$ cat src/rtl/stopwatch_pkg.sv
// -----------------------------------------------------------------------------
// stopwatch_pkg
// Shared types and constants for the stopwatch controller slice.
//   sw_state_t   : controller states IDLE / RUN / PAUSE / DONE
//   SW_CW        : default width of the second/minute buses
//   SEC_PER_MIN  : seconds per minute of the attached counter
//   lap_allowed  : true in the states where a lap request is honoured
// -----------------------------------------------------------------------------
package stopwatch_pkg;

    typedef enum logic [1:0] {
        IDLE  = 2'd0,
        RUN   = 2'd1,
        PAUSE = 2'd2,
        DONE  = 2'd3
    } sw_state_t;

    localparam int SW_CW       = 6;
    localparam int SEC_PER_MIN = 60;

    // A lap is meaningless while the stopwatch sits zeroed in IDLE.
    function automatic logic lap_allowed(input sw_state_t s);
        return (s != IDLE);
    endfunction

endpackage

$ cat src/rtl/stopwatch_ctrl_if.sv
// -----------------------------------------------------------------------------
// stopwatch_ctrl_if
// Bundles the button pulses, counter feedback and controller outputs of the
// stopwatch controller.
//   master modport : drives buttons and counter values, observes results
//   slave  modport : the controller itself
// Parameter CW : width of the second/minute and lap buses.
// -----------------------------------------------------------------------------
interface stopwatch_ctrl_if #(
    parameter int CW = stopwatch_pkg::SW_CW
);
    logic          start_stop;
    logic          clear;
    logic          lap;
    logic [CW-1:0] second;
    logic [CW-1:0] minute;
    logic          cnt_en;
    logic          cnt_clr;
    logic          running;
    logic          done;
    logic [CW-1:0] lap_sec;
    logic [CW-1:0] lap_min;
    logic          lap_vld;

    modport master (
        output start_stop, clear, lap, second, minute,
        input  cnt_en, cnt_clr, running, done, lap_sec, lap_min, lap_vld
    );

    modport slave (
        input  start_stop, clear, lap, second, minute,
        output cnt_en, cnt_clr, running, done, lap_sec, lap_min, lap_vld
    );
endinterface

$ cat src/rtl/sw_tick_gen.sv
// -----------------------------------------------------------------------------
// sw_tick_gen
// Prescaler that turns clk into a one-second tick.
//   clk, rst_n : clock, asynchronous active-low reset
//   en         : count this cycle (controller is genuinely running)
//   clr        : return the count to 0 (has priority over en)
//   tick       : high in the cycle the count sits at CLK_PER_SEC-1 with en
// The count holds while en is low, so a paused second resumes where it left.
// -----------------------------------------------------------------------------
module sw_tick_gen #(
    parameter int CLK_PER_SEC = 50_000_000
) (
    input  logic clk,
    input  logic rst_n,
    input  logic en,
    input  logic clr,
    output logic tick
);
    localparam int            PW   = (CLK_PER_SEC > 1) ? $clog2(CLK_PER_SEC) : 1;
    localparam logic [PW-1:0] TERM = PW'(CLK_PER_SEC - 1);

    logic [PW-1:0] pre_reg;

    always_ff @(posedge clk or negedge rst_n) begin
        if (!rst_n) begin
            pre_reg <= '0;
        end else if (clr) begin
            pre_reg <= '0;
        end else if (en) begin
            pre_reg <= (pre_reg == TERM) ? '0 : pre_reg + 1'b1;
        end
    end

    assign tick = en && (pre_reg == TERM);

endmodule

$ cat src/rtl/stopwatch_ctrl.sv
// -----------------------------------------------------------------------------
// stopwatch_ctrl
// Run/pause/clear sequencer for the sec/min stopwatch counter.
//   clk, rst_n : clock, asynchronous active-low reset
//   bus.slave  : start_stop/clear/lap pulses and second/minute in;
//                cnt_en/cnt_clr to the counter, running/done status,
//                lap_sec/lap_min/lap_vld lap snapshot out
// Parameters: CLK_PER_SEC (clk cycles per second, >=2), MAX_MIN (minute value
// that ends counting), CW (bus width).
// Build option: STOPWATCH_LAP_EN enables lap capture; without it the lap
// input is ignored and the lap outputs are constant 0.
// Input priority within a cycle: clear > start_stop > saturation > lap.
// -----------------------------------------------------------------------------
module stopwatch_ctrl
    import stopwatch_pkg::*;
#(
    parameter int CLK_PER_SEC = 50_000_000,
    parameter int MAX_MIN     = 60,
    parameter int CW          = SW_CW
) (
    input  logic            clk,
    input  logic            rst_n,
    stopwatch_ctrl_if.slave bus
);
    localparam logic [CW-1:0] MAX_MIN_W = CW'(MAX_MIN);

    sw_state_t state_reg;
    sw_state_t state_next;
    logic      sat;
    logic      pre_en;
    logic      tick;
    logic      rst_done_reg;
    logic      cnt_en_reg;
    logic      cnt_clr_reg;
    logic      running_reg;
    logic      done_reg;

    // Counter has reached the limit while running: stop this very cycle.
    assign sat = (state_reg == RUN) && (bus.minute == MAX_MIN_W);

    // The prescaler only advances in cycles that stay in RUN; a cycle that
    // leaves RUN (pause, clear, saturation) must not consume a count.
    assign pre_en = (state_reg == RUN) && !bus.clear && !bus.start_stop && !sat;

    sw_tick_gen #(
        .CLK_PER_SEC (CLK_PER_SEC)
    ) u_tick_gen (
        .clk   (clk),
        .rst_n (rst_n),
        .en    (pre_en),
        .clr   (bus.clear),
        .tick  (tick)
    );

    always_comb begin
        state_next = state_reg;
        if (bus.clear) begin
            state_next = IDLE;
        end else if (bus.start_stop) begin
            case (state_reg)
                IDLE:    state_next = RUN;
                RUN:     state_next = PAUSE;
                PAUSE:   state_next = RUN;
                default: state_next = state_reg;   // DONE ignores start_stop
            endcase
        end else if (sat) begin
            state_next = DONE;
        end
    end

    always_ff @(posedge clk or negedge rst_n) begin
        if (!rst_n) begin
            state_reg    <= IDLE;
            rst_done_reg <= 1'b0;
            cnt_en_reg   <= 1'b0;
            cnt_clr_reg  <= 1'b0;
            running_reg  <= 1'b0;
            done_reg     <= 1'b0;
        end else begin
            state_reg    <= state_next;
            rst_done_reg <= 1'b1;
            // First cycle out of reset also clears the counter so both start aligned.
            cnt_clr_reg  <= bus.clear || !rst_done_reg;
            // tick already implies pre_en, so no advance collides with a clear.
            cnt_en_reg   <= tick;
            running_reg  <= (state_next == RUN);
            done_reg     <= (state_next == DONE);
        end
    end

    assign bus.cnt_en  = cnt_en_reg;
    assign bus.cnt_clr = cnt_clr_reg;
    assign bus.running = running_reg;
    assign bus.done    = done_reg;

`ifdef STOPWATCH_LAP_EN
    logic [CW-1:0] lap_sec_reg;
    logic [CW-1:0] lap_min_reg;
    logic          lap_vld_reg;

    always_ff @(posedge clk or negedge rst_n) begin
        if (!rst_n) begin
            lap_sec_reg <= '0;
            lap_min_reg <= '0;
            lap_vld_reg <= 1'b0;
        end else if (bus.clear) begin
            // A lap coinciding with clear records the zeroed time 0:0.
            lap_sec_reg <= '0;
            lap_min_reg <= '0;
            lap_vld_reg <= bus.lap && lap_allowed(state_reg);
        end else if (bus.lap && lap_allowed(state_reg)) begin
            lap_sec_reg <= bus.second;
            lap_min_reg <= bus.minute;
            lap_vld_reg <= 1'b1;
        end else begin
            lap_vld_reg <= 1'b0;
        end
    end

    assign bus.lap_sec = lap_sec_reg;
    assign bus.lap_min = lap_min_reg;
    assign bus.lap_vld = lap_vld_reg;
`else
    logic unused_lap_inputs;
    assign unused_lap_inputs = ^{bus.lap, bus.second};

    assign bus.lap_sec = '0;
    assign bus.lap_min = '0;
    assign bus.lap_vld = 1'b0;
`endif

endmodule

$ cat src/flat_wrapper.sv
// flat-port wrapper written by rule: the top's interface ports become plain ports
module stopwatch_ctrl_flat import stopwatch_pkg::*;
#(
    parameter int CLK_PER_SEC = 50_000_000,
    parameter int MAX_MIN     = 60,
    parameter int CW          = SW_CW
)
  (clk, rst_n, bus_start_stop, bus_clear, bus_lap, bus_second, bus_minute, bus_cnt_en, bus_cnt_clr, bus_running, bus_done, bus_lap_sec, bus_lap_min, bus_lap_vld);
  stopwatch_ctrl_if #(.CW(CW)) bus_i ();
  input  logic clk;
  input  logic rst_n;
  input wire logic [$bits(bus_i.start_stop)-1:0] bus_start_stop;
  input wire logic [$bits(bus_i.clear)-1:0] bus_clear;
  input wire logic [$bits(bus_i.lap)-1:0] bus_lap;
  input wire logic [$bits(bus_i.second)-1:0] bus_second;
  input wire logic [$bits(bus_i.minute)-1:0] bus_minute;
  output wire logic [$bits(bus_i.cnt_en)-1:0] bus_cnt_en;
  output wire logic [$bits(bus_i.cnt_clr)-1:0] bus_cnt_clr;
  output wire logic [$bits(bus_i.running)-1:0] bus_running;
  output wire logic [$bits(bus_i.done)-1:0] bus_done;
  output wire logic [$bits(bus_i.lap_sec)-1:0] bus_lap_sec;
  output wire logic [$bits(bus_i.lap_min)-1:0] bus_lap_min;
  output wire logic [$bits(bus_i.lap_vld)-1:0] bus_lap_vld;
  assign bus_i.start_stop = bus_start_stop;
  assign bus_i.clear = bus_clear;
  assign bus_i.lap = bus_lap;
  assign bus_i.second = bus_second;
  assign bus_i.minute = bus_minute;
  assign bus_cnt_en = bus_i.cnt_en;
  assign bus_cnt_clr = bus_i.cnt_clr;
  assign bus_running = bus_i.running;
  assign bus_done = bus_i.done;
  assign bus_lap_sec = bus_i.lap_sec;
  assign bus_lap_min = bus_i.lap_min;
  assign bus_lap_vld = bus_i.lap_vld;
  stopwatch_ctrl #(.CLK_PER_SEC(CLK_PER_SEC), .MAX_MIN(MAX_MIN), .CW(CW)) u_core (.clk(clk), .rst_n(rst_n), .bus(bus_i));
endmodule
$ cat config.mk
export PLATFORM = ihp-sg13g2
export DESIGN_NAME = stopwatch_ctrl_flat
export DESIGN_NICKNAME = d
export VERILOG_FILES = /design/src/rtl/stopwatch_pkg.sv /design/src/rtl/stopwatch_ctrl_if.sv /design/src/rtl/sw_tick_gen.sv /design/src/rtl/stopwatch_ctrl.sv /design/src/flat_wrapper.sv
export SDC_FILE = /design/constraint.sdc
export NUM_CORES = 1
export LEC_CHECK = 0
export BUFFER_PORTS_ARGS = -buffer_cell sg13g2_buf_4
export CAP_MARGIN = 0
export CORE_ASPECT_RATIO = 0.8
export CORE_MARGIN = 20
export CORE_UTILIZATION = 35
export DETAILED_ROUTE_END_ITERATION = 12
export GPL_TIMING_DRIVEN = 0
export PLACE_DENSITY_LB_ADDON = 0.2
export REMOVE_ABC_BUFFERS = 1
export SETUP_SLACK_MARGIN = 0.4
export SLEW_MARGIN = 40
export SYNTH_ARGS = -nofsm -noshare
export SYNTH_HDL_FRONTEND = slang
export SYNTH_SLANG_ARGS = --single-unit
$ cat constraint.sdc
create_clock -name clk -period 1.9 [get_ports clk]
set_input_delay 0.19 -clock clk [delete_from_list [all_inputs] [get_ports clk]]
set_output_delay 0.19 -clock clk [all_outputs]
set_load 0.1 [all_outputs]
# --- Yosys cells after proc, flatten, opt, wreduce, memory -nomap -nowiden ---
# Index checks and enable logic that the tools add are counted.
# Widths: inputs -> output; s select.
word_totals:
  latch_bits: 0
  regBits: 33
  out_inout_bits: 17
  mem_bits_rw: 0
  rom_bits: 0
  wordCells: 34
  memories: 0
classes:
  div_mod_pow: 0
  n_eq_ne: 6
  shift: 0
  n_lt_le_gt_ge: 0
  add_sub_neg: 1
  bitwise_logic: 0
  n_reduce_logical: 13
  multipliers: 0
  mux: 7
ops:
  columns: ["op", "count"]
  rows:
  - ["$mux 26", 3]
  - ["$add 26x1->26 const B", 1]
  - ["$eq 26x26->1 const B", 1]
  - ["$eq 6x6->1 const B", 1]
  - ["$mux 2", 3]
  - ["$logic_and 1x1->1", 5]
  - ["$eq 2x1->1 const B", 2]
  - ["$eq 2x2->1 const B", 2]
  - ["$logic_not 1->1", 4]
  - ["$pmux 2 s2", 1]
  - ["$logic_not 2->1", 1]
  - ["$reduce_bool 2->1", 1]
  - ["$reduce_or 2->1", 1]
  - ["$logic_or 1x1->1", 1]

# --- Longest topological paths before layout ---
# Gate-level depths: netlist of the first run.
depth:
  ltp_word: 6
  depth_mapped: 7

# --- Cells and area by module ---
# From an unflattened synthesis of the first run, not the netlist that was laid out.
unflattened:
  hier_cells: 212
  area_unflattened_um2: 3338.3
modules_own_cells:
  columns: ["mod", "n_inst", "area_each_um2", "cells_per_inst"]
  rows:
  - ["sw_tick_gen", 1, 2679.6, 168]
  - ["stopwatch_ctrl", 1, 658.6, 44]

# --- Worst setup path before layout of the first run ---
# Ideal clock, no wire load.
synth_timing:
  path_type: "register to register"
  from: "register u_core.u_tick_gen.pre_reg[12]"
  to: "register u_core.u_tick_gen.pre_reg[17]"
  setup_time_ps: 127
  path_stages_with_launch: 6
  t_arrival_ps: 976
  path_buffers: 0
  slack_ps: 797
  path_cell_list: "dfrbpq_1 -> nand4_1 -> nor3_2 -> nand4_1 -> nand3_1 -> a22oi_1"
synth_between:
  elab_chain_len: 4
synth_lines:
  columns: ["element", "line_no", "text"]
  rows:
  - ["from (decl)", "sw_tick_gen.sv:22", "logic [PW-1:0] pre_reg;"]
  - ["from (signal assigned)", "sw_tick_gen.sv:30", "pre_reg <= (pre_reg == TERM) ? '0 : pre_reg + 1'b1;"]
  - ["$add 26x1->26 or $eq 26x26->1 (tied branches)", "sw_tick_gen.sv:30", null]
  - ["$mux 26 (*)", "sw_tick_gen.sv:30", null]
  - ["$mux 26 (*)", "sw_tick_gen.sv:29", "end else if (en) begin"]
  - ["$mux 26 (*)", "sw_tick_gen.sv:27", "end else if (clr) begin"]
# Mark *: on every way between the ends. The rest lies on a longest branch, timed or not. The select of a mux whose other input is x is not followed.
# A chain may end at the register's enable or synchronous reset.

# --- Worst setup path in the final report of the first run ---
layout_timing:
  from: "input port bus_clear"
  to: "register u_core.u_tick_gen.pre_reg[14]"
layout_between:
  elab_chain_len: 5
layout_lines:
  columns: ["element", "line_no", "text"]
  rows:
  - ["from (decl)", "flat_wrapper.sv:13", "input wire logic [$bits(bus_i.clear)-1:0] bus_clear;"]
  - ["$logic_not 1->1", "stopwatch_ctrl.sv:43", "assign pre_en = (state_reg == RUN) && !bus.clear && !bus.start_stop && !sat;"]
  - ["$logic_and 1x1->1 (3 in series)", "stopwatch_ctrl.sv:43", null]
  - ["$reduce_bool 2->1 (no line)", null, null]
# Parallel ways exist; a longest one is shown, timed or not.

==> flow_summary.toml, run 1 <==
[cts]
cts.sinks = 33
root_buffer = "buf_4"
cts_max_level = 3
cts_buffer_depth = 2
clkLatencyLatePin_ns = 0.22
cts_tree = "done"
cts_buffers = 9
path_clk_slew_ns = 0.04

[run]
maxCapViolCount = 0

[yosys]
synth_xor_area_frac = 0.07131
yosysTopAreaCell = "dfrbpq_1"
ys_seq_elements = 33
synth_top_area_frac = 0.4964
synth_comb_area_leader = "simple AND/OR/NAND/NOR gates"
syn_inst = 203
synth_compound_area_frac = 0.06013
synth.area.top_cells = "dfrbpq_1 (50%), nor2_1 (5.8%), xor2_1 (5.8%), nand4_1 (5.7%), nand3_1 (3.9%)"
synth-simple-area-share = 0.3036
ys_seq_area_frac = 0.4964
syn_area_um2 = 3257
synth_area_per_cell_um2 = 16.04
yosysWarnings = 1
muxShareOfSynthArea = 0
synth_cell_type_count = 29

[timing]
worstMarginPinSlew_ns = 0.3798
final-hold-violation-count = 0
fin_setup_tns_ns = 0
drv_fanout = 0
skew_ns = 0.004531
fin_ws_ns = 0.5372
finalSetupViolCount = 0
rsz0062_at_grt = "no"
fmax_mhz = 733.8
slew_viol_final = 0
period_needed_ns = 1.363
slew_headroom = 0.8485
fin_crit_sh = 0.7173

[layout]
insertedDiodeCount = 0
fin_cells = 241
drive_gt1_frac = 0.1286
nets = 253
synthToLayoutAreaGrowth_pct = 13.20
postLayoutCellArea_um2 = 3687
n_fill_cell = 582
layout_commonest_cell = "dfrbpq_1"
largest_register_ffs = 26
final_cell_mix = "dfrbpq_1 (33), nor2_1 (26), buf_4 (23)"

[power_and_ir_drop]
p_leak_uw = 0.3363
swShare = 0.1923
p_int_uw = 1163
ir_drop_uv = 2133
pwr-share-comb = 0.089
p_sw_uw = 277.1
pwr-share-clk = 0.247
power.share.sequential = 0.664
p_per_area_nw_per_um2 = 390.8

[hold_path]
hp-start = "u_core.rst_done_reg"
min_path_cells = 1
holdPathEnd = "u_core.bus.cnt_clr"
hp-class = "reg -> reg"

[place]
post-place-ws_ns = 0.1610
placed_cells = 222
dpl-instance-area_um2 = 3482
place.gp.congestion = 0.5084
port_buffers = 13
dp_hpwl_um = 4469

[worst_setup_path]
start_kind = "input pin"
ff2ff_path_depth = 8
required_ns = 2.00
crit_slowest_cell = "a221oi_1"
ff2ff_setup_slack_ns = 0.57
r2r-start = "u_core.state_reg[0]"
slowest_delay_ns = 0.23
path_cells = "buf_4 -> buf_1 -> buf_2 -> inv_1 -> a221oi_1 -> buf_2 -> nand4_1 -> xor2_1 -> nor2_1"
path_max_fanout = 8
cp_data_arrival_time_ns = 1.46
r2r-end = "u_core.u_tick_gen.pre_reg[23]"
crit_type = "in -> reg"
path_common_cell = "buf_2"
critPathCaptureType = "flop"

[detailed_routing]
avgRoutedWirePerCell_um = 24.49
viasPerCell = 5.788
ant_nets = 0
wl_metal3_um = 2936
wl_metal2_um = 2914
drc = 0
first_pass_iters = 4
wl_metal4_um = 51
wirelength_um = 5902
vias = 1395
drtIter0Drc = 52

[floorplan]
taps = 0
die_w_um = 147.9
boundaryPins = 34
num_rows = 22
fp.dieH_um = 126.3
coreArea_um2 = 8941
start_util = 0.3642
dieArea_um2 = 18670

[global_routing]
grt_use_total = 0.04601
grt-ovfl-total = 0
grt_max_degree = 9
grt_pass1_wl_um = 9237
grt_pass1_vias = 1464
antenna_found_initial = 0

[status]
status = "completed"
## routing by layer
metal   vias up  share of wire  global-route usage
Metal1      778              -                   -
Metal4        0         0.0086                   0
Metal3       12           0.50             0.08680
Metal2      605           0.49             0.09818
Metal5        -              0                   0
## repair_timing
action | 4_1_cts | 5_1_grt
hold buffers | 0 | 0
pin swaps | 0 | 3
setup buffers | 0 | 3
resized for setup | 2 | 2
setup endpoints to repair | 8 | 11
## layout make-up
class | instances | area [um^2] | area share
tie cells | 14 | 101.6 | 0.02756
repair buffers | 31 | 333.9 | 0.09055
clock buffers | 9 | 130.6 | 0.03543
flip-flops and latches | 33 | 1617 | 0.4385
inverters | 9 | 48.99 | 0.01329
multi-input cells | 138 | 1417 | 0.3843
clock inverters | 7 | 38.10 | 0.01033
## worst max-delay path by stage
stage / end / cells after the start / start / slack (ns)
floorplan: u_core.u_tick_gen.pre_reg[23] / 5 / u_core.state_reg[0] / 0.65
global placement: u_core.u_tick_gen.pre_reg[23] / 5 / u_core.state_reg[0] / 0.15
detailed placement: u_core.u_tick_gen.pre_reg[14] / 9 / bus_clear / 0.16
CTS: u_core.u_tick_gen.pre_reg[14] / 8 / u_core.state_reg[0] / 0.40
global route: u_core.u_tick_gen.pre_reg[14] / 9 / bus_clear / 0.41
finish: u_core.u_tick_gen.pre_reg[14] / 9 / bus_clear / 0.54
## synth_stat cells (all sizes together)
| master | n |
|---|---|
| nor2b | 2 |
| nor3 | 9 |
| a221oi | 1 |
| or2 | 2 |
| buf | 21 |
| nand4 | 17 |
| xor2 | 13 |
| or3 | 5 |
| nand3b | 3 |
| and3 | 2 |
| a21oi | 8 |
| and2 | 8 |
| xnor2 | 3 |
| nand3 | 14 |
| nor2 | 26 |
| a21o | 1 |
| dfrbpq | 33 |
| a22oi | 3 |
| nand2b | 2 |
| tiehi | 1 |
| o21ai | 7 |
| nor4 | 1 |
| nand2 | 5 |
| and4 | 5 |
| tielo | 1 |
| or4 | 1 |
| inv | 9 |
## cell families after synthesis
| kind of cell | after synthesis |
|---|---|
| buf+inv | 30 |
| compound gates | 20 |
| simple gates | 102 |
| xor+xnor | 16 |
| flops | 33 |
| other cells | 2 |
## worst max-delay path: cells and delay by family
family / cells / cell delay (ns)
buf+inv: 5 / 0.68
compound gates: 1 / 0.23
simple gates: 2 / 0.22
xor+xnor: 1 / 0.13
## power groups by stage
stage / clock [uW] / combinational (uW) / sequential, uW
detailed placement: 0 / 126 / 968
CTS: 364 / 127 / 957
global route: 399 / 138 / 957
finish: 356 / 128 / 957
global placement: 0 / 120 / 968
floorplan: 0 / 72.2 / 978
## per-stage QoR
stage / util / power [uW] / hold WS, ns
2_1_floorplan: - / 1050 / 0.2314
3_3_place_gp: 0.3772 / 1087 / 0.2362
3_5_place_dp: 0.3894 / 1094 / 0.2350
4_1_cts: 0.4087 / 1448 / 0.2427
5_1_grt: 0.4123 / 1493 / 0.2550
6_report: 0.4123 / 1441 / 0.2422
Note: power is estimated with default switching activity, not from simulation.
==> run 2: changes to the inputs <==
clock period = 1.39 ns   (was 1.9 ns; I/O delays follow)
==> flow_summary.toml, run 2 (synthesis results as in run 1) <==
[cts]
path_clk_slew_ns = 0.04
cts_buffer_depth = 2
clkLatencyLatePin_ns = 0.22
postCtsHoldBufs = 0
cts_buffers = 9
cts_max_level = 3
cts_tree = "done"
cts.sinks = 33
root_buffer = "buf_4"

[hold_path]
hp-class = "in -> reg"

[floorplan]
dieArea_um2 = 18670
num_rows = 22
die_w_um = 147.9
fp.dieH_um = 126.3
start_util = 0.3642
coreArea_um2 = 8941
boundaryPins = 34
taps = 0

[detailed_routing]
viasPerCell = 5.693
drtIter0Drc = 94
wirelength_um = 6502
avgRoutedWirePerCell_um = 23.73
drc = 0
first_pass_iters = 4
vias = 1560
ant_nets = 0

[worst_setup_path]
path_cells = "nand2b_2 -> buf_4 -> nor2_2 -> buf_8 -> buf_8 -> nand3_1 -> o21ai_1 -> buf_4 -> nor2_1"
path_max_fanout = 8
start_kind = "flop"
slowest_delay_ns = 0.18
critPathCaptureType = "flop"
crit_type = "reg -> reg"
cp_data_arrival_time_ns = 1.32
crit_slowest_cell = "dfrbpq_1"
required_ns = 1.50

[timing]
fin_crit_sh = 0.8705
slew_headroom = 0.8849
slew_viol_final = 0
period_needed_ns = 1.210
finalSetupViolCount = 0
hold_slack_ns = 0.1615
fmax_mhz = 826.5
worstMarginPinSlew_ns = 0.2886
rsz0062_at_grt = "yes"
drv_fanout = 0
final-hold-violation-count = 0
fin_setup_tns_ns = 0
skew_ns = 0.005289

[layout]
n_fill_cell = 551
fin_cells = 274
insertedDiodeCount = 0
largest_register_ffs = 26
drive_gt1_frac = 0.2664
synthToLayoutAreaGrowth_pct = 28.08
nets = 286
final_cell_mix = "buf_1 (31), buf_4 (26), nor2_1 (21)"
layout_commonest_cell = "buf_1"

[power_and_ir_drop]
p_per_area_nw_per_um2 = 482.5
ir_drop_uv = 4853
p_total_uw = 2013
p_leak_uw = 0.3164

[place]
place.gp.congestion = 0.5084
placed_cells = 222
port_buffers = 13
dp_hpwl_um = 4469

[global_routing]
grtUsagemetal4 = 0
use_metal2 = 0.1123
grt_use_total = 0.04982
grt-ovfl-total = 0
antenna_found_initial = 0
grt_max_degree = 9
use_metal3 = 0.08945
grt_pass1_vias = 1594
top_usage_layer = "Metal2"
grt_pass1_wl_um = 10120

[run]
maxCapViolCount = 0

[status]
status = "completed"
==> run 2: cell count changes in the layout (fill, tap and decap cells not counted), moves of 4 or more <==
cell / before / now
nor2_1: 26 / 21
dfrbpq_1: 33 / 19
nor2_2: 0 / 5
dfrbpq_2: 0 / 14
buf_2: 4 / 8
buf_8: 0 / 8
buf_1: 13 / 31
==> run 2: worst paths after layout <==
path / end / start / slack, ns / cells past startpoint
min in group asynchronous: u_core.u_tick_gen.pre_reg[23] / rst_n / 0.29 / 2
max: u_core.u_tick_gen.pre_reg[12] / u_core.state_reg[1] / 0.18 / 9
min: u_core.u_tick_gen.pre_reg[9] / bus_clear / 0.16 / 3
max in group asynchronous: u_core.u_tick_gen.pre_reg[1] / rst_n / 0.51 / 4
max reg2reg: u_core.u_tick_gen.pre_reg[12] / u_core.state_reg[1] / 0.18 / 9
min reg2reg: u_core.bus.cnt_clr / u_core.rst_done_reg / 0.24 / 1
==> run 2: cell type report <==
class	count	area [um^2]	area share
sequential	33	1642	0.3936
clock inverter	7	38.10	0.009134
multi-input combinational	138	1477	0.3541
clock buffer	9	130.6	0.03132
timing repair buffer	64	733.0	0.1757
tie	14	101.6	0.02436
inverter	9	48.99	0.01174
==> run 2: what timing repair did <==
| item | CTS | global route |
|---|---|---|
| setup buffers | 26 | 10 |
| gates resized for setup | 33 | 20 |
| pin swaps | 32 | 17 |
| endpoints found under the setup margin | 25 | 26 |
==> run 2: critical path, delay by kind of cell, from the launching register on <==
kind / cells / cell delay (ns)
buffers and inverters: 4 / 0.41
AND/OR/NAND/NOR: 4 / 0.35
flip-flops: 1 / 0.18
AO/OA/AOI/OAI: 1 / 0.15
==> run 2: layer usage <==
layer	vias to the layer above	wire length, um
Metal2	695	3316
Metal5	-	0
Metal4	0	121
Metal3	19	3064
Metal1	846	-
==> run 2: stage by stage <==
stage	util	instance area (um^2)	worst slack [ns]
6_report	0.4665	4171	0.1800
5_1_grt	0.4665	4171	0.1053
4_1_cts	0.4442	3972	0.2185
3_5_place_dp	0.3894	3482	-0.2980
3_3_place_gp	0.3772	3373	-0.3618
2_1_floorplan	-	3184	0.1366
==> run 2: power breakdown <==
part | total, uW | internal (uW) | switching [uW]
clock | 492 | 252 | 239
sequential | 1310 | 1300 | 5.87
combinational | 211 | 62.7 | 148
total | 2010 | 1620 | 393
==> run 3: changes to the inputs <==
CORE_ASPECT_RATIO = not set   (was 0.8)
CTS_CLUSTER_SIZE = 6   (was not set)
==> flow_summary.toml, run 3 (synthesis results as in run 1) <==
[status]
status = "completed"

[timing]
finalSetupViolCount = 0
skew_ns = 0.005431
fin_crit_sh = 0.8589
hold_slack_ns = 0.05626
slew_headroom = 0.8879
drv_fanout = 0
worstMarginPinSlew_ns = 0.2810
slew_viol_final = 0
period_needed_ns = 1.194
final-hold-violation-count = 0
fmax_mhz = 837.6
rsz0062_at_grt = "yes"

[floorplan]
fp.dieH_um = 136.5
boundaryPins = 34
dieArea_um2 = 18620
die_w_um = 136.5
num_rows = 24
taps = 0
coreArea_um2 = 8709
start_util = 0.3740

[power_and_ir_drop]
pwr-share-comb = 0.095
ir_drop_uv = 4965
swShare = 0.1993
pwr-share-clk = 0.251
p_per_area_nw_per_um2 = 488.8
p_int_uw = 1603
p_sw_uw = 399.2
power.share.sequential = 0.654
p_leak_uw = 0.3008

[detailed_routing]
vias = 1559
first_pass_iters = 4
drtIter0Drc = 53
ant_nets = 0
wirelength_um = 6287
avgRoutedWirePerCell_um = 23.03
viasPerCell = 5.711
drc = 0

[place]
place.gp.congestion = 0.5102
port_buffers = 13
dp_hpwl_um = 4314

[worst_setup_path]
path_cells = "and3_2 -> and4_1 -> buf_8 -> buf_1 -> nand4_1 -> xor2_1 -> nor2_1"
ff2ff_path_depth = 7
crit_start = "u_core.u_tick_gen.pre_reg[7]"
cp_data_arrival_time_ns = 1.30
slowest_delay_ns = 0.22
r2r-start = "u_core.u_tick_gen.pre_reg[7]"
crit_slowest_cell = "dfrbpq_2"
path_max_fanout = 5
endpoint = "u_core.u_tick_gen.pre_reg[22]"
ff2ff_setup_slack_ns = 0.20
r2r-end = "u_core.u_tick_gen.pre_reg[22]"
required_ns = 1.50
critPathCaptureType = "flop"
start_kind = "flop"
crit_type = "reg -> reg"

[cts]
cts_tree = "done"
path_clk_slew_ns = 0.04
cts_buffers = 9
cts_buffer_depth = 2
clkLatencyLatePin_ns = 0.23
root_buffer = "buf_4"
postCtsHoldBufs = 0
cts.sinks = 33
cts_max_level = 3

[layout]
insertedDiodeCount = 0
final_cell_mix = "buf_1 (35), buf_4 (26), nor2_1 (20), dfrbpq_1 (20), nand4_1 (17)"
nets = 285
n_fill_cell = 556
drive_gt1_frac = 0.2454
layout_commonest_cell = "buf_1"
multi_input_area_um2 = 1470
synthToLayoutAreaGrowth_pct = 25.79
seqCellArea_um2 = 1640
fin_util = 0.4704
largest_register_ffs = 26

[global_routing]
grt-ovfl-total = 0
grt_max_degree = 9
antenna_found_initial = 0
grt_pass1_wl_um = 9964
grt_use_total = 0.05101
grt_pass1_vias = 1618

[hold_path]
hp-class = "in -> reg"

[run]
maxCapViolCount = 0
-- run 3: changes by cell type in the layout (fill, tap and decap cells not counted), moves of 2 or more --
cell	previous run	this run
buf_8	8	2
a21oi_2	2	0
buf_1	31	35
a21oi_1	6	8
-- run 3: metrics by stage --
| stage | setup TNS [ns] | cell area (um^2) | total power [uW] | std cells | setup WS (ns) |
|---|---|---|---|---|---|
| 6_report | 0 | 4097 | 2002 | 273 | 0.1962 |
| 3_3_place_gp | -2.239 | 3373 | 1485 | 207 | -0.2638 |
| 4_1_cts | 0 | 4021 | 2009 | 267 | 0.1938 |
| 3_5_place_dp | -2.378 | 3475 | 1495 | 221 | -0.3228 |
| 2_1_floorplan | 0 | 3184 | 1436 | 194 | 0.1366 |
| 5_1_grt | 0 | 4097 | 2076 | 273 | 0.1030 |
-- run 3: how the worst min path moves through the flow --
stage	from	to	slack (ns)	cells past startpoint
floorplan	bus_clear	u_core.u_tick_gen.pre_reg[11]	0.19	1
global placement	u_core.rst_done_reg	u_core.bus.cnt_clr	0.23	1
detailed placement	u_core.rst_done_reg	u_core.bus.cnt_clr	0.24	1
CTS	bus_clear	u_core.u_tick_gen.pre_reg[16]	0.04	2
global route	bus_clear	u_core.u_tick_gen.pre_reg[16]	0.03	2
finish	bus_clear	u_core.u_tick_gen.pre_reg[16]	0.06	2
-- run 3: cell type report --
| type | count | area share |
|---|---|---|
| clock inverter | 7 | 0.009300 |
| inverter | 9 | 0.01240 |
| timing repair buffer | 63 | 0.1625 |
| clock buffer | 9 | 0.03189 |
| tie | 14 | 0.02480 |
| multi-input combinational | 138 | 0.3587 |
| sequential | 33 | 0.4004 |
-- run 3: critical path, delay by kind of cell (launching register included) --
family	cells	cell delay [ns]
flip-flops	1	0.22
buffers and inverters	2	0.19
XOR/XNOR	1	0.13
AND/OR/NAND/NOR	4	0.54
-- run 3: timing repair --
| action | CTS | global route |
|---|---|---|
| cloned | 0 | 0 |
| hold endpoints to repair | 0 | 0 |
| pin swaps | 35 | 20 |
| resized for setup | 38 | 11 |
| endpoints found under the setup margin | 26 | 25 |
| setup buffers | 30 | 6 |
-- run 3: routing by layer --
| layer | global-route usage | up-vias | wire, um |
|---|---|---|---|
| Metal1 | - | 841 | - |
| Metal2 | 0.1193 | 701 | 3217 |
| Metal3 | 0.08808 | 17 | 2993 |
| Metal4 | 0 | 0 | 77 |
| Metal5 | 0 | - | 0 |
-- run 3: power groups by stage --
stage	Clock [uW]	Sequential (uW)	Combinational, uW
global placement	0	1320	162
finish	502	1310	190
global route	564	1310	202
floorplan	0	1340	98.7
CTS	512	1310	188
detailed placement	0	1320	171
